<file path="src/rtl/demux8_reg.sv">
// Registered 1-to-8 demux with per-channel hold registers and valid/ack.
// Optional broadcast write enabled by DEMUX8_BCAST_EN.
module demux8_reg #(
  parameter int WIDTH = 8
) (
  input  logic               clk,
  input  logic               reset,
  input  logic               in_valid,
  output logic               in_ready,
  input  logic [2:0]         in_sel,
  input  logic [WIDTH-1:0]   in_data,
`ifdef DEMUX8_BCAST_EN
  input  logic               bcast,
`endif
  output logic [8*WIDTH-1:0] out_data,
  output logic [7:0]         out_valid,
  input  logic [7:0]         out_ack,
  output logic [3:0]         occupancy
);

  logic [7:0]            valid_q, valid_d;
  logic [7:0][WIDTH-1:0] data_q, data_d;
  logic [3:0]            occ_q, occ_d;
  logic [7:0]            free;
  logic [7:0]            load;
  logic                  bc;
  logic                  acc;

`ifdef DEMUX8_BCAST_EN
  assign bc = bcast;
`else
  assign bc = 1'b0;
`endif

  // A slot can take a word if empty or being drained this cycle.
  assign free = ~valid_q | out_ack;

  always_comb begin
    in_ready = 1'b0;
    if (!reset) begin
      if (bc) in_ready = &free;
      else    in_ready = free[in_sel];
    end
  end

  assign acc = in_valid & in_ready;

  always_comb begin
    load = 8'h00;
    if (acc) begin
      if (bc) load = 8'hFF;
      else    load = 8'h01 << in_sel;
    end
  end

  always_comb begin
    valid_d = (valid_q & ~out_ack) | load;
    data_d  = data_q;
    for (int k = 0; k < 8; k++) begin
      if (load[k]) data_d[k] = in_data;
    end
    if (reset) begin
      valid_d = 8'h00;
      data_d  = '0;
    end
  end

  always_comb begin
    occ_d = 4'd0;
    for (int k = 0; k < 8; k++) begin
      occ_d = occ_d + {3'd0, valid_d[k]};
    end
  end

  always_ff @(posedge clk) begin
    valid_q <= valid_d;
    data_q  <= data_d;
    occ_q   <= occ_d;
  end

  assign out_valid = valid_q;
  assign out_data  = data_q;
  assign occupancy = occ_q;

endmodule

</file>
<file path="config.mk">
export PLATFORM = ihp-sg13g2
export DESIGN_NAME = demux8_reg
export DESIGN_NICKNAME = d
export VERILOG_FILES = /design/src/rtl/demux8_reg.sv
export SDC_FILE = /design/constraint.sdc
export NUM_CORES = 1
export LEC_CHECK = 0
export BUFFER_PORTS_ARGS = -buffer_cell sg13g2_buf_2
export CORE_ASPECT_RATIO = 0.75
export CORE_MARGIN = 20
export CORE_UTILIZATION = 40
export CTS_BUF_LIST = sg13g2_buf_4 sg13g2_buf_8
export DETAILED_ROUTE_END_ITERATION = 8
export PLACE_DENSITY = 0.62
export SYNTH_ARGS = -nofsm -noshare
export SYNTH_HDL_FRONTEND = slang
export SYNTH_SLANG_ARGS = --single-unit
</file>
<file path="constraint.sdc">
create_clock -name clk -period 1.9 [get_ports clk]
set_input_delay 0.095 -clock clk [delete_from_list [all_inputs] [get_ports clk]]
set_output_delay 0.095 -clock clk [all_outputs]
set_load 0.05 [all_outputs]
</file>
<file path="ihp-sg13g2_excerpts/config.mk">
# Excerpt of ihp-sg13g2/config.mk
# The design's config.mk overrides what is set with ?=.
export DONT_USE_CELLS += \
sg13g2_lgcp_1 \
sg13g2_sighold \
sg13g2_slgcp_1 \
sg13g2_dfrbp_2
export IO_PLACER_V ?= Metal2
export IO_PLACER_H ?= Metal3
export MIN_ROUTING_LAYER    ?= Metal2
export MAX_ROUTING_LAYER    ?= Metal5
</file>
<file path="ihp-sg13g2_excerpts/tech.lef">
# Excerpt of ihp-sg13g2/lef/sg13g2_tech.lef
LAYER Metal2
  TYPE ROUTING ;
  DIRECTION VERTICAL ;
  PITCH 0.48 ;
  WIDTH 0.20 ;
END Metal2
LAYER Metal3
  TYPE ROUTING ;
  DIRECTION HORIZONTAL ;
  PITCH 0.42 ;
  WIDTH 0.20 ;
END Metal3
LAYER Metal4
  TYPE ROUTING ;
  DIRECTION VERTICAL ;
  PITCH 0.48 ;
  WIDTH 0.20 ;
END Metal4
LAYER Metal5
  TYPE ROUTING ;
  DIRECTION HORIZONTAL ;
  PITCH 0.42 ;
  WIDTH 0.20 ;
END Metal5
# Excerpt of ihp-sg13g2/lef/sg13g2_stdcell.lef
SITE CoreSite
  CLASS CORE ;
  SIZE 0.48 BY 3.78 ;
END CoreSite
</file>
<file path="ihp-sg13g2_excerpts/setRC.tcl">
# Excerpt of ihp-sg13g2/setRC.tcl
# Resistance in kohm and capacitance in pF, per um of wire. Final timing uses extracted values instead.
set_layer_rc -layer Metal2 -resistance 2.53519E-03 -capacitance 1.69121E-04
set_layer_rc -layer Metal3 -resistance 1.54329E-03 -capacitance 1.82832E-04
set_layer_rc -layer Metal4 -resistance 6.31424E-04 -capacitance 1.66454E-04
set_layer_rc -layer Metal5 -resistance 6.84051E-04 -capacitance 8.57431E-05
set_wire_rc -signal -resistance 2.07259E-03 -capacitance 1.73072E-04
set_wire_rc -clock -resistance 2.48603E-03 -capacitance 1.44812E-04
</file>
<file path="ihp-sg13g2_excerpts/cells.lib">
/* An excerpt, not the whole library; the values are those that the flow read. Cells: for some kinds
   of gate, the type with the most total area after synthesis (run 1). Some cells of the worst setup
   path after layout (run 1) are included. Delay tables are given for some arcs of that path. Of an
   arc's conditions, only those that set its delay on the path are kept. Further tables are
   examples, with their first few index points only. Everything else is left out. */
/* ihp-sg13g2/lib/sg13g2_stdcell_typ_1p20V_25C.lib */
library (sg13g2_stdcell_typ_1p20V_25C) {
  delay_model : table_lookup;
  capacitive_load_unit (1,pf);
  leakage_power_unit : "1pW";
  time_unit : "1ns";
  voltage_unit : "1V";
  nom_temperature : 25;
  nom_voltage : 1.2;
  operating_conditions (sg13g2_stdcell_typ_1p20V_25C) {
    process : 1;
    temperature : 25;
    voltage : 1.2;
  }
  power_lut_template (POWER_7x7ds1) {
    variable_1 : input_transition_time;
    variable_2 : total_output_net_capacitance;
  }
  lu_table_template (TIMING_DELAY_7x7ds1) {
    variable_1 : input_net_transition;
    variable_2 : total_output_net_capacitance;
  }
  power_lut_template (passive_POWER_7x1ds1) {
    variable_1 : input_transition_time;
  }
  cell (sg13g2_a21oi_1) {
    area : 9.072;
    cell_leakage_power : 114.477;
    pin (Y) {
      direction : "output";
      function : "!((A1*A2)+B1)";
    }
    pin (A1) {
      direction : "input";
      capacitance : 0.00301392;
    }
    pin (A2) {
      direction : "input";
      capacitance : 0.00304949;
    }
    pin (B1) {
      direction : "input";
      capacitance : 0.00287829;
    }
  }
  cell (sg13g2_a221oi_1) {
    area : 14.5152;
    pin (Y) {
      direction : "output";
      function : "!((A1*A2)+(B1*B2)+C1)";
      timing () {
        related_pin : "C1";
        timing_sense : negative_unate;
        timing_type : combinational;
        when : "(A1 * !A2 * !B1 * !B2)";
        cell_fall (TIMING_DELAY_7x7ds1) {
          index_1 ("0.0186, 0.0966, 0.174, 0.3294, 0.6408, 1.263, 2.5074");
          index_2 ("0.001, 0.0234, 0.039, 0.0648, 0.108, 0.18, 0.3");
          values ( \
            "0.0250417, 0.0765425, 0.111231, 0.168607, 0.264601, 0.424722, 0.691077", \
            "0.0502378, 0.123184, 0.160641, 0.219034, 0.314951, 0.474842, 0.741939", \
            "0.0638506, 0.158274, 0.202122, 0.265591, 0.364105, 0.52417, 0.790593", \
            "0.0816278, 0.211206, 0.267067, 0.344019, 0.454403, 0.620753, 0.888089", \
            "0.104616, 0.288349, 0.364557, 0.465874, 0.603375, 0.796153, 1.08109", \
            "0.132301, 0.394925, 0.504156, 0.643312, 0.830175, 1.07615, 1.41618", \
            "0.161551, 0.52979, 0.689709, 0.893486, 1.15285, 1.49308, 1.93594" \
          );
        }
      }
    }
    pin (A1) {
      direction : "input";
      capacitance : 0.00296655;
    }
    pin (A2) {
      direction : "input";
      capacitance : 0.00300247;
    }
    pin (B1) {
      direction : "input";
      capacitance : 0.00292453;
    }
    pin (B2) {
      direction : "input";
      capacitance : 0.00302059;
    }
    pin (C1) {
      direction : "input";
      capacitance : 0.0028559;
    }
  }
  cell (sg13g2_dfrbpq_1) {
    area : 48.9888;
    cell_leakage_power : 510.516;
    pin (Q) {
      direction : "output";
      function : "IQ";
    }
    pin (CLK) {
      direction : "input";
      capacitance : 0.00276968;
      internal_power () {
        rise_power (passive_POWER_7x1ds1) {
          index_1 ("0.0186, 0.0966");
          values ( \
            "0.0110468, 0.0106605" \
          );
        }
      }
    }
    pin (D) {
      direction : "input";
      capacitance : 0.00141962;
    }
    pin (RESET_B) {
      direction : "input";
      capacitance : 0.00508666;
    }
    ff (IQ,IQN) {
      clear : "RESET_B'";
      clocked_on : "CLK";
      next_state : "D";
    }
  }
  cell (sg13g2_mux2_1) {
    area : 18.144;
    cell_leakage_power : 246.339;
    pin (X) {
      direction : "output";
      function : "(!S*A0)+(S*A1)";
    }
    pin (A0) {
      direction : "input";
      capacitance : 0.00278055;
    }
    pin (A1) {
      direction : "input";
      capacitance : 0.00288461;
    }
    pin (S) {
      direction : "input";
      capacitance : 0.00505031;
    }
  }
  cell (sg13g2_nand2_1) {
    area : 7.2576;
    cell_leakage_power : 81.2456;
    pin (Y) {
      direction : "output";
      function : "!(A*B)";
      internal_power () {
        related_pin : "B";
        rise_power (POWER_7x7ds1) {
          index_1 ("0.0186, 0.0966, 0.174");
          index_2 ("0.001, 0.0234");
          values ( \
            "0.00191815, 0.00206323", \
            "0.00176814, 0.00192937", \
            "0.00188254, 0.00186873" \
          );
        }
      }
    }
    pin (A) {
      direction : "input";
      capacitance : 0.00288593;
    }
    pin (B) {
      direction : "input";
      capacitance : 0.00297812;
    }
  }
  cell (sg13g2_nand2b_1) {
    area : 9.072;
    pin (Y) {
      direction : "output";
      function : "!(!A_N*B)";
      timing () {
        related_pin : "B";
        timing_sense : negative_unate;
        timing_type : combinational;
        cell_rise (TIMING_DELAY_7x7ds1) {
          index_1 ("0.0186, 0.0966, 0.174, 0.3294, 0.6408, 1.263, 2.5074");
          index_2 ("0.001, 0.0234, 0.039, 0.0648, 0.108, 0.18, 0.3");
          values ( \
            "0.0261567, 0.0904872, 0.133911, 0.205497, 0.325273, 0.524883, 0.85685", \
            "0.0523392, 0.133828, 0.178331, 0.250164, 0.369948, 0.569893, 0.901993", \
            "0.0661732, 0.168479, 0.217948, 0.292339, 0.412477, 0.611799, 0.94405", \
            "0.0846568, 0.222798, 0.284512, 0.370442, 0.498059, 0.700032, 1.03219", \
            "0.107456, 0.302077, 0.38495, 0.496777, 0.649932, 0.870633, 1.21111", \
            "0.133244, 0.404969, 0.52356, 0.674861, 0.878904, 1.1514, 1.53669", \
            "0.157814, 0.532113, 0.700797, 0.920418, 1.20266, 1.57268, 2.06406" \
          );
        }
      }
    }
    pin (A_N) {
      direction : "input";
      capacitance : 0.00224218;
    }
    pin (B) {
      direction : "input";
      capacitance : 0.00302537;
    }
  }
}
</file>
# Word-level counts from Yosys, hierarchy flattened
# Index checks and enable logic that the tools add are counted.
# classes
n_bitwise,6
n_mux,5
n_addsub,7
n_shift,1
n_lt_le_gt_ge,1
# ops
op,count
$add 4x1->4,4
$mux 8,2
$not 8->8,2
$or 8x8->8,2
$and 8x8->8,1
$shl 1x3->8 const A,1
$add 3x1->4,1
$lt 3x4->1 const B,1
$add 2x1->3,1
$bmux 1 s3,1
$add 1x1->2,1
$mux 1,2
$and 1x1->1,1
# totals
reg_bits,76
inputBits,22
output_inout_bits,77

# Logic depth before layout (Yosys ltp)
# Gate-level depths: netlist (run 1).
# logic_depth
depth_word,16
mapped_depth,10
ltp_nobuf,9

# Worst setup path before layout (run 1)
# Ideal clock, no wire load.
# synth_path
path_kind,input to register
startpoint,in reset
endpoint,"reg occ_q[2], in the netlist occupancy[2]"
path_stages,10
n_path_buf,2
slack_ns,0.425
t_required_ns,1.781
setup_time_ns,0.119
arrival_ns,1.356
path_cell_list,buf_8 > nand3b_1 > buf_4 > o21ai_1 > a21oi_1 > o21ai_1 > a21oi_1 > o21ai_1 > mux2_1 > a21o_1
# synth_via
elab_chain_cells,12
# synth_rtl
item,line_no,source
from (decl),7,"input logic reset,"
$mux 1,40,if (!reset) begin
$and 1x1->1,46,assign acc = in_valid & in_ready;
$mux 8,50,if (acc) begin
$or 8x8->8,57,valid_d = (valid_q & ~out_ack) | load;
$mux 8 (*),62,if (reset) begin
$add 1x1->2,71,"occ_d = occ_d + {3'd0, valid_d[k]};"
$add 2x1->3,71,
$add 3x1->4,71,
$add 4x1->4 (3 in series),71,
$add 4x1->4 (*),71,
named net occ_d[2],23,"logic [3:0] occ_q, occ_d;"
to (signal assigned),78,occ_q <= occ_d;
to (decl),23,
# Mark *: on every way through the listed nets, which the timed path passes. The rest lies on a longest branch.
# A chain may end at the register's enable or synchronous reset.

# Worst setup path in the final report (run 1)
# layout_path
startpoint,"reg valid_q[0], in the netlist out_valid[0]"
endpoint,"reg occ_q[2], in the netlist occupancy[2]"
# layout_via
elab_chain_cells,16
word_cells_on_any_way,17
# layout_rtl
item,line_no,source
from (decl),21,"logic [7:0] valid_q, valid_d;"
from (signal assigned),76,valid_q <= valid_d;
$not 8->8,36,assign free = ~valid_q | out_ack;
$or 8x8->8,36,
$bmux 1 s3,42,else in_ready = free[in_sel];
$mux 1 (not written as such),42,
$mux 1,40,
$and 1x1->1,46,
$mux 8,50,
$or 8x8->8 (*),57,
$mux 8 (*),62,
$add 1x1->2,71,
$add 2x1->3,71,
$add 3x1->4,71,
$add 4x1->4 (3 in series),71,
$add 4x1->4 (*),71,
named net occ_d[2],23,
# Mark *: on every way through the listed nets, which the timed path passes. The rest lies on a longest branch. The select of a mux whose other input is x is not followed.

# The excerpt's cells in the synthesized netlist (run 1)
# synth_cells_by_type
lib_cell,count,total_area_um2
dfrbpq_1,76,3723.1
nand2_1,110,798.3
a21oi_1,68,616.9
nand2b_1,26,235.9
mux2_1,10,181.4
a221oi_1,5,72.6
other types (27),123,1201.1
total,418,6829.4

# Worst setup path after layout (run 1), arc by arc
# With extracted wires. A load is pins plus wire; the timer also models wire resistance, so a delay can differ from the table's value at that load.
# layout_launch
path_kind,register to register
launch_clock_arrival_ns,0.2287
# layout_arcs
lib_cell,arc,edge_in_out,wire_delay_in_ns,input_slew_ns,fanout,load_pF,cell_delay_ns
dfrbpq_1,CLK to Q,rise to fall,0.0000,0.0312,3,0.0099,0.1820
nand2b_1,B to Y,fall to rise,0.0000,0.0389,7,0.0367,0.1389
nor2_1,A to Y,rise to fall,0.0004,0.1593,1,0.0036,0.0738
a221oi_1,B1 to Y,fall to rise,0.0000,0.0473,4,0.0199,0.2756
a221oi_1,C1 to Y,rise to fall,0.0004,0.3044,1,0.0039,0.0946
a21oi_1,B1 to Y,fall to rise,0.0000,0.1242,6,0.0316,0.2724
a21oi_1,A2 to Y,rise to fall,0.0006,0.2822,1,0.0084,0.1545
a22oi_1,A2 to Y,fall to rise,0.0001,0.0962,1,0.0067,0.1257
a21o_1,A1 to X,rise to rise,0.0001,0.0994,1,0.0022,0.1212
# layout_capture
arrival_ns,1.6693
t_required_ns,2.0122
slack_ns,0.3429

==> metrics, run 1 <==
I/O pin count 99; Routed Antenna Nets 0; Max Buffers Root-to-Sink 2; final period utilization between 80% and 90%; Cells after DPL 602; DRT iter0 DRCs around 230; via/cell ratio 5.55; Avg Cell Area, Syn around 16 sq um; Total Die Area 29200 sq um; setup_tns 0 ns; die width around 190 microns; largest net degree at the start of global routing 17; Root Buffer buf_8; CTS tree done; top-count cell post-synth nand2_1; failing checks max-fanout violations; max-fanout violation count 1; Clk Latency, worst-skew pair 0.23 ns; Initial DRT Pass Iterations 4; hold_buf cts 0; CTS Buf Count 17; global-route wire length before repair between 20000 and 30000 microns; Arr. time, crit path 1.67 ns; Netlist Area Pre-Place 6830 sq um; Final Non-Filler Cells 623; hold_ws 0.0422 ns; max frequency ~640 MHz; Area Overhead vs Synth 27.9%; sequential-to-total area share from yosys stat about 55%; Metal4 wire length 386 microns; total gr overflow 0; Core Region 16500 sq um; pwr dens approximately 400 nW/um^2; drt wl/cell 26.5 microns; Final Hold Fails 0; Final nets 643; ratio of cells with drive above 1 in the final layout between 10% and 20%; Max-slew headroom 77.1%; H-tree levels 4; Mapped Cells 418; RSZ-0062 raised after global routing false; Yosys reg bits 76; Worst IR Drop VDD ~10 mV; Netlist cell types 33; post-synthesis simple-gate area fraction 25.5%; Worst Tran Pin Value approximately 0.57 ns; CTS Sinks 76; max_cap viols 0; Crit. End Element flop; number of diodes 0; CP Max Fanout 7; xor and xnor area share after synthesis 0.850%; Filler cells 975; compound-cell area share of the yosys netlist around an eighth; row count 29; top post-synthesis cells by count nand2_1, dfrbpq_1, a21oi_1, nand2b_1, nor2_1; status finished with violations; largest area contributor in the netlist dfrbpq_1; Most used DFF post-synth dfrbpq_1; Post-CTS Setup Bufs 0; Initial Util between 40% and 50%; Setup Viol. Count Final 0; mux contribution to synthesized area 3.21%; worst path required time 2.01 ns; wl on Metal2 8050 microns; share of the synthesized area in the top cell type 54.5%; clock slew at reported path FFs 0.03 ns; clk_skew 0.00460 ns; Die Ht 153 microns; Syn. warnings 1; Residual DRC 0; Hold Crit Class in2reg; Slew Viols, Final 0; Leak Pwr 520 nW; largest cells by area after synthesis dfrbpq_1, nand2_1, a21oi_1; final WL 16500 microns; vias in the first global route 3654; routability cong. 0.530; Metal3 WL post-DR 8080 microns; minimum clock period 1.56 ns; dpl hpwl around 13000 microns; crit start category flop; Buffers on Ports 98; tap cell count 0; largest family of logic cells by synthesized area simple AND/OR/NAND/NOR gates; Gates resized, CTS repair 0; All-Layer GR Usage roughly 7.9%; initial antenna violation count 0; Worst Setup Path Type reg2reg; Vias 3460
==> area by class of cell <==
cell class | instances | area (sq um) | share of cell area [%]
Timing Repair Buffer | 126 | 1090 | 12.5
Clock buffer | 17 | 401 | 4.59
Clock inverter | 4 | 21.8 | 0.249
Multi-Input combinational cell | 319 | 2920 | 33.4
Sequential cell | 76 | 3720 | 42.6
Tie cell | 76 | 552 | 6.31
Inverter | 5 | 29.0 | 0.332
==> registers in the layout, indices dropped and copies added (netlist names) <==
| signal | flops |
|---|---|
| occupancy | 4 |
| out_data | 64 |
| out_valid | 8 |
==> through the flow <==
stage	util, %	total power, mW	setup slack (ns)	instance area, sq um
final	52.9	3.50	0.343	8730
after global routing	52.9	3.60	0.222	8730
after detailed placement	50.3	2.43	0.224	8310
after global placement	50.3	2.42	0.247	8310
after floorplan	-	2.35	0.425	7370
after CTS	52.9	3.52	0.375	8730
==> worst paths after layout <==
check                                               start                        end  slack (ns)  cells after the start
worst min-delay path                                reset       out_valid[5]$_DFF_P_        0.04                      2
worst max-delay path                 out_valid[0]$_DFF_P_       occupancy[2]$_DFF_P_        0.34                      8
worst min register to register  out_data[30]$_SDFFE_PP0P_  out_data[30]$_SDFFE_PP0P_        0.30                      2
worst max register to register       out_valid[0]$_DFF_P_       occupancy[2]$_DFF_P_        0.34                      8
==> cells by family (layout without fill, tap and decap cells) <==
family                 count (synthesis)  in the layout
AND/OR/NAND/NOR                      211            211
AO/OA/AOI/OAI                         93             93
flip-flops                            76             76
buffers and inverters                 22            152
multiplexers                          11             11
XOR/XNOR                               4              4
other                                  1             76
==> critical path, stage by stage, from the launching register on <==
cell and delay (ns):
dfrbpq_1 0.18, nand2b_1 0.14, nor2_1 0.07, a221oi_1 0.28, a221oi_1 0.09, a21oi_1 0.27, a21oi_1 0.15, a22oi_1 0.13
a21o_1 0.12
==> per-layer routing <==
layer | global-route usage [%] | vias up | part of all wire, %
Metal1 | - | 1807 | -
Metal2 | 18.2 | 1590 | 49
Metal3 | 13.7 | 63 | 49
Metal4 | 0.0919 | 0 | 2.3
Metal5 | 0 | - | 0
==> where the power goes <==
part | internal [mW] | switching (mW)
Clock | 0.657 | 0.439
Sequential | 2.19 | 0.00698
Combinational | 0.0615 | 0.146
Total | 2.91 | 0.592
==> placed cells by master, fill, tap and decap left out <==
cell type	instances
or4_1	1
a21oi_2	1
a21o_1	5
nand2b_1	26
buf_1	28
nor3_2	1
mux4_1	1
nor2b_1	9
buf_2	98
nand3_1	4
xnor2_1	3
o21ai_1	13
nor2_1	22
inv_2	1
or2_1	3
nor4_1	2
xor2_1	1
mux2_1	10
nand4_1	3
nor4_2	1
nand3b_1	5
buf_8	17
dfrbpq_1	76
tiehi	76
nor3_1	11
or3_1	2
a21oi_1	68
inv_1	8
and3_1	2
nand2_1	110
a22oi_1	1
and2_1	9
a221oi_1	5
(Power assumes the default switching activity.)
==> inputs of run 2 (changes only) <==
- ABC_AREA: unset -> 1
- PLACE_DENSITY: 0.62 -> 0.66
- clock period: 1.9 -> 1.3 ns (I/O delays scaled with it)
==> run 2 against run 1 <==
- the flow finishes with violations (max-fanout violations, negative setup slack)
- die area fell by 6.6%
- global-route usage down 0.58 points
- non-clock buffer count is 77 higher
- cell area grew 6.8%
- critical path depth is 13 higher
- largest cell class unchanged
- total power up 50%
- setup slack worse by 1.1 ns
- critical endpoint unchanged
==> metrics, run 2 <==
ratio of cells with drive above 1 in the final layout 29.1% (+10 points); total gr overflow 0 (unchanged); Core Region 14700 sq um (-11%); top-count cell post-synth dfrbpq_1; Leak Pwr 393 nW (-24%); top post-synthesis cells by count dfrbpq_1, a21oi_1, inv_1, o21ai_1; commonest non-fill, non-tap cell in the layout buf_2; commonest non-fill, non-tap cells in the layout buf_2, inv_1, tiehi; Sw Ratio 17.6% (+0.74 points); number of diodes 0 (unchanged); CTS Buf Count 17 (unchanged); I/O pin count 99 (unchanged); Worst Tran Pin Value 0.200 ns (-0.373 ns); drt wl/cell 22.6 microns (-15%); max_cap viols 0 (unchanged); Worst IR Drop VDD 14.7 mV (+42%); wl on Metal2 7720 microns (-4.1%); crit-path most repeated cell nand3_1; worst reg2reg endpoint occupancy[2]$_DFF_P_; Hold Crit Class in2reg; Setup Viol. Count Final 49 (+49); reg2reg path depth 21 (+13); Reg power frac 61.6% (-1.2 points); All-Layer GR Usage 7.30% (-0.58 points); clock slew at reported path FFs 0.03 ns (about the same); Crit path buffers/inverters 5 (+5); Worst Setup Path Type reg2reg; Arr. time, crit path 2.21 ns (+0.54 ns); sequential-to-total area share from yosys stat 59.7% (+5.2 points); Residual DRC 0 (unchanged); kind of cell adding the most delay to the critical path simple AND/OR/NAND/NOR gates; final WL 15300 microns (-7.6%); crit start category flop; Die Ht 148 microns (-3.3%); min setup slack post-route -0.799 ns (-1.14 ns); hold_buf cts 0 (unchanged); via/cell ratio 4.96 (-11%); total power 5.25 mW (+50%); crit path max-delay cell type dfrbpq_2; vias in the first global route 3403 (-6.9%); global-route wire length before repair 22000 microns (-13%); Crit path largest cell delay 0.19 ns (-0.09 ns); largest area contributor in the netlist dfrbpq_1; dpl hpwl 11500 microns (-11%); Yosys reg bits 76 (unchanged); Syn. warnings 1 (unchanged); Root Buffer buf_8; row count 27 (-6.9%); H-tree levels 4 (unchanged); RSZ-0062 raised after global routing true; max-fanout violation count 1 (unchanged); NetSw 926 uW (+56%); Crit. End Element flop; routability cong. 0.528 (-0.28%); Metal4 wire length 361 microns (-6.5%); Initial DRT Pass Iterations 4 (unchanged); Netlist cell types 23 (-30%); status finished with violations; Cell Chain, Critical Path inv_2, nor2_2, nor2_2, nor2_2, nand3_1, nand2_2, nor3_2, buf_1, nand2_2, nor2b_2, o21ai_1, inv_1, nand3_1, buf_1, nand3_1, nand3_1, a21oi_2, xnor2_1, buf_1, nand3_1, nand2_1; Vias 3356 (-3.0%); worst setup path endpoint occupancy[2]$_DFF_P_; Buffers on Ports 98 (unchanged); largest net degree at the start of global routing 17 (unchanged); Avg Cell Area, Syn 16.2 sq um (-0.80%); Clk Latency, worst-skew pair 0.23 ns (about the same); Netlist Area Pre-Place 6240 sq um (-8.6%); clock power share 31.5% (+0.2 points); Max Buffers Root-to-Sink 2 (unchanged); Mapped Cells 385 (-7.9%); Int Power 4.33 mW (+49%); Metal3 WL post-DR 7150 microns (-11%); die width 184 microns (-3.5%); final period utilization 161% (+80 points); failing checks max-fanout violations, negative setup slack; share of the synthesized area in the top cell type 59.7% (+5.2 points); max reg flops 64 (unchanged); register-to-register setup slack -0.80 ns (-1.14 ns); r2r startpoint out_valid[5]$_DFF_P_; Final nets 685 (+6.5%); Finished Core Util 63.4% (+11 points); CP Max Fanout 3 (-4); max frequency 476 MHz (-26%); Initial Util 42.5% (+1.1 points); crit path launch out_valid[5]$_DFF_P_; Routed Antenna Nets 0 (unchanged); CTS Sinks 76 (unchanged); Comb pwr share 6.9% (+1.0 points); Max-slew headroom 92.0% (+15 points); tap cell count 0 (unchanged); clk_skew 0.00407 ns (-0.000527 ns); CTS tree done; pwr dens 563 nW/um^2 (+40%); worst path required time 1.41 ns (-0.60 ns); dpl ws -0.740 ns (-0.964 ns); Worst path depth 21 (+13); setup_tns -9.21 ns (-9.21 ns); minimum clock period 2.10 ns (+0.542 ns); Most used DFF post-synth dfrbpq_1; initial antenna violation count 0 (unchanged); Total Die Area 27300 sq um (-6.6%); DRT iter0 DRCs 194 (-17%); Final Hold Fails 0 (unchanged); Slew Viols, Final 0 (unchanged); Area Overhead vs Synth 49.4%; largest cells by area after synthesis dfrbpq_1, a21oi_1, o21ai_1
run 2: cell types whose count changed after synthesis, moves of 6 or more:
cell and change:
nand2b_1 -23, nand2_1 -89, inv_1 +66, nor3_1 -10, nor2_1 -10, nand2_2 +7
mux2_1 -10, nand3_1 +17, nor2b_1 -7, and2_1 -6, o21ai_1 +54
run 2: how the worst min path moves through the flow:
stage / start / endpoint / slack [ns] / cells after the start
floorplan: reset / out_valid[3]$_DFF_P_ / 0.13 / 1
CTS: reset / out_valid[3]$_DFF_P_ / 0.08 / 3
global placement: out_data[14]$_SDFFE_PP0P_ / out_data[14]$_SDFFE_PP0P_ / 0.27 / 2
global route: out_ack[3] / out_valid[3]$_DFF_P_ / 0.10 / 3
finish: in_data[7] / out_data[7]$_SDFFE_PP0P_ / 0.11 / 3
detailed placement: out_data[37]$_SDFFE_PP0P_ / out_data[37]$_SDFFE_PP0P_ / 0.28 / 2
run 2: final cells by class:
class,count,area [sq um]
flip-flops and latches,76,3740
fillers,799,5370
repair buffers,203,2100
multi-input cells,218,2060
inverters,71,399
clock buffers,17,401
tie cells,76,552
clock inverters,15,81.6
run 2: timing repair:
item / in CTS / in global routing
setup buffers: 15 / 20
pin swaps: 15 / 25
endpoints found under the setup margin: 54 / 69
resized for setup: 50 / 47
run 2: worst reg2reg max path, stage by stage (launching register included):
cell	delay, ns
dfrbpq_2	0.19
inv_2	0.03
nor2_2	0.03
nor2_2	0.06
nor2_2	0.04
nand3_1	0.07
nand2_2	0.08
nor3_2	0.13
buf_1	0.11
nand2_2	0.06
nor2b_2	0.06
o21ai_1	0.09
inv_1	0.09
nand3_1	0.15
buf_1	0.10
nand3_1	0.05
nand3_1	0.14
a21oi_2	0.11
xnor2_1	0.15
buf_1	0.11
nand3_1	0.10
nand2_1	0.05
run 2: kinds of logic (layout without fill, tap and decap cells):
logic type | after synthesis | count (layout) | share of synthesized area [%]
AND/OR/NAND/NOR | 76 | 76 | 10.6
other | 1 | 76 | 0.116
buffers and inverters | 90 | 306 | 8.55
AO/OA/AOI/OAI | 138 | 138 | 20.2
flip-flops | 76 | 76 | 59.7
XOR/XNOR | 4 | 4 | 0.931
run 2: power groups by stage:
| stage | clock network [mW] | registers [mW] | logic [mW] |
|---|---|---|---|
| global placement | 0 | 3.26 | 0.319 |
| detailed placement | 0 | 3.26 | 0.324 |
| global route | 1.78 | 3.23 | 0.395 |
| CTS | 1.69 | 3.23 | 0.341 |
| finish | 1.65 | 3.23 | 0.364 |
| floorplan | 0 | 3.33 | 0.125 |
run 2: through the flow:
step	hold slack, ns	area (sq um)	cells
detailed placement	0.278	8160	621
global route	0.103	9320	676
floorplan	0.128	6860	460
global placement	0.274	8160	621
CTS	0.0807	9040	664
finish	0.111	9320	676
run 2: per-layer routing:
| metal | vias up | GRT usage [%] | part of all wire, % |
|---|---|---|---|
| Metal4 | 2 | 0 | 2.4 |
| Metal1 | 1808 | - | - |
| Metal2 | 1475 | 16.6 | 51 |
| Metal5 | - | 0 | 0.13 |
| Metal3 | 71 | 13.0 | 47 |
==> inputs of run 3 (changes only) <==
- CORE_ASPECT_RATIO: 0.75 -> 0.7
- REMOVE_ABC_BUFFERS: unset -> 1
==> run 3 against run 2 <==
- the flow still finishes with violations (max-fanout violations, negative setup slack)
- die area increased by 0.20%
- register-to-register slack worse by 0.13 ns
- sequential cell count unchanged
- combinational power increased by 9.9%
==> metrics, run 3 (synthesis gave the netlist of run 2 again) <==
Vias 3578 (+6.6%); DRT iter0 DRCs 181 (-6.7%); Core Region 14600 sq um (-0.49%); failing checks max-fanout violations, negative setup slack; Final nets 724 (+5.7%); Hold Startpoint in_data[6]; Max Buffers Root-to-Sink 2 (unchanged); die width 189 microns (+2.7%); Cell Chain, Critical Path inv_2, nor2_2, nor2_2, nor2_2, nand3_1, nand2_2, nor3_2, buf_2, buf_1, nand2_2, a21oi_2, nand3_1, nand3_1, nand3_1, and2_2, xnor2_1, xnor2_1, nand3_1, nand2_2; dpl ws -0.672 ns (+0.0679 ns); RSZ-0062 raised after global routing true; Area Overhead vs Synth 56.8%; status finished with violations; max frequency 448 MHz (-5.9%); Crit. End Element flop; Clk Latency, worst-skew pair 0.23 ns (about the same); largest net degree at the start of global routing 17 (unchanged); Setup Viol. Count Final 62 (+27%); Worst Setup Path Type reg2reg; total power 5.20 mW (-0.91%); final period utilization 172% (+10 points); crit path launch out_valid[7]$_DFF_P_; vias in the first global route 3733 (+9.7%); max reg flops 64 (unchanged); Crit path buffers/inverters 3 (-2); dpl hpwl 11400 microns (-0.81%); CTS Sinks 76 (unchanged); commonest non-fill, non-tap cells in the layout buf_2, buf_1, tiehi; via/cell ratio 5.08 (+2.4%); number of diodes 0 (unchanged); row count 26 (-3.7%); crit path max-delay cell type nand3_1; Routed Antenna Nets 0 (unchanged); CP Max Fanout 4 (+1); max_cap viols 0 (unchanged); r2r startpoint out_valid[7]$_DFF_P_; global-route wire length before repair 23500 microns (+6.4%); kind of cell adding the most delay to the critical path simple AND/OR/NAND/NOR gates; Initial DRT Pass Iterations 4 (unchanged); commonest non-fill, non-tap cell in the layout buf_2; Max-slew headroom 92.9% (+0.91 points); placed inst area 8130 sq um (-0.36%); Root Buffer buf_8; Worst IR Drop VDD 4.54 mV (-69%); tap cell count 0 (unchanged); Residual DRC 0 (unchanged); hold_buf cts 0 (unchanged); worst path required time 1.41 ns (about the same); CTS Buf Count 17 (unchanged); min setup slack post-route -0.930 ns (-0.131 ns); pwr dens 532 nW/um^2 (-5.6%); H-tree levels 4 (unchanged); drt wl/cell 22.9 microns (+1.5%); Worst Tran Pin Value 0.178 ns (-0.0228 ns); clock slew at reported path FFs 0.03 ns (about the same); crit start category flop; max-fanout violation count 1 (unchanged); final WL 16100 microns (+5.7%); Final Hold Fails 0 (unchanged); Initial Util 42.7% (+0.21 points); Slew Viols, Final 0 (unchanged); initial antenna violation count 0 (unchanged); Total Die Area 27400 sq um (+0.20%); Leak Pwr 378 nW (-3.8%); clk_skew 0.00397 ns (-0.000108 ns); crit-path most repeated cell nand3_1; Crit path largest cell delay 0.19 ns (about the same); routability cong. 0.542 (+2.5%); Die Ht 144 microns (-2.5%); All-Layer GR Usage 7.51% (+0.22 points); I/O pin count 99 (unchanged); minimum clock period 2.23 ns (+0.131 ns); Final Instance Area 9790 sq um (+5.0%); ratio of cells with drive above 1 in the final layout 29.4% (+0.26 points); total gr overflow 0 (unchanged); Arr. time, crit path 2.34 ns (+0.13 ns); Hold Crit Class in2reg; CTS tree done; Buffers on Ports 98 (unchanged)
-- run 3: repair_timing --
action | in CTS | in global routing
setup endpoints to repair | 53 | 72
setup buffers | 52 | 44
resized for setup | 63 | 75
pin swaps | 15 | 36
-- run 3: final timing paths --
path                                to  slack [ns]  cells past startpoint
min          out_data[38]$_SDFFE_PP0P_        0.09                      3
min reg2reg  out_data[14]$_SDFFE_PP0P_        0.29                      2
max reg2reg       occupancy[2]$_DFF_P_       -0.93                     19
max               occupancy[2]$_DFF_P_       -0.93                     19
-- run 3: per-layer routing --
layer   wire length (microns)  vias up  track usage (%)
Metal5                      8        -                0
Metal4                    698        2            0.370
Metal3                   7460      107             13.1
Metal2                   7960     1592             17.0
Metal1                      -     1877                -
-- run 3: through the flow --
step                util (%)  TNS, ns  std cells  hold WS (ns)
floorplan                  -   -34.03        441         0.128
global placement        55.6    -9.32        622         0.274
detailed placement      55.6   -11.89        622         0.279
CTS                     62.9   -10.62        689        0.0698
global route            66.9   -21.55        704        0.0857
finish                  66.9   -17.62        704        0.0882
-- run 3: tightest hold or removal path, cell delays in order --
cell and delay [ns]:
buf_2 0.09, o21ai_1 0.10, a21oi_1 0.03
-- run 3: cell type report --
type	instances	area [sq um]
Clock buffer	17	401
Clock inverter	4	21.8
Fill cell	714	4840
Inverter	71	397
Multi-Input combinational cell	218	2080
Sequential cell	76	3730
Tie cell	76	552
Timing Repair Buffer	242	2600
-- run 3: where the power goes --
| group | internal [mW] | switching (mW) | total (mW) |
|---|---|---|---|
| combinational | 0.144 | 0.255 | 0.400 |
| clock | 0.959 | 0.611 | 1.57 |
| sequential | 3.22 | 0.0140 | 3.23 |
| total | 4.32 | 0.880 | 5.20 |
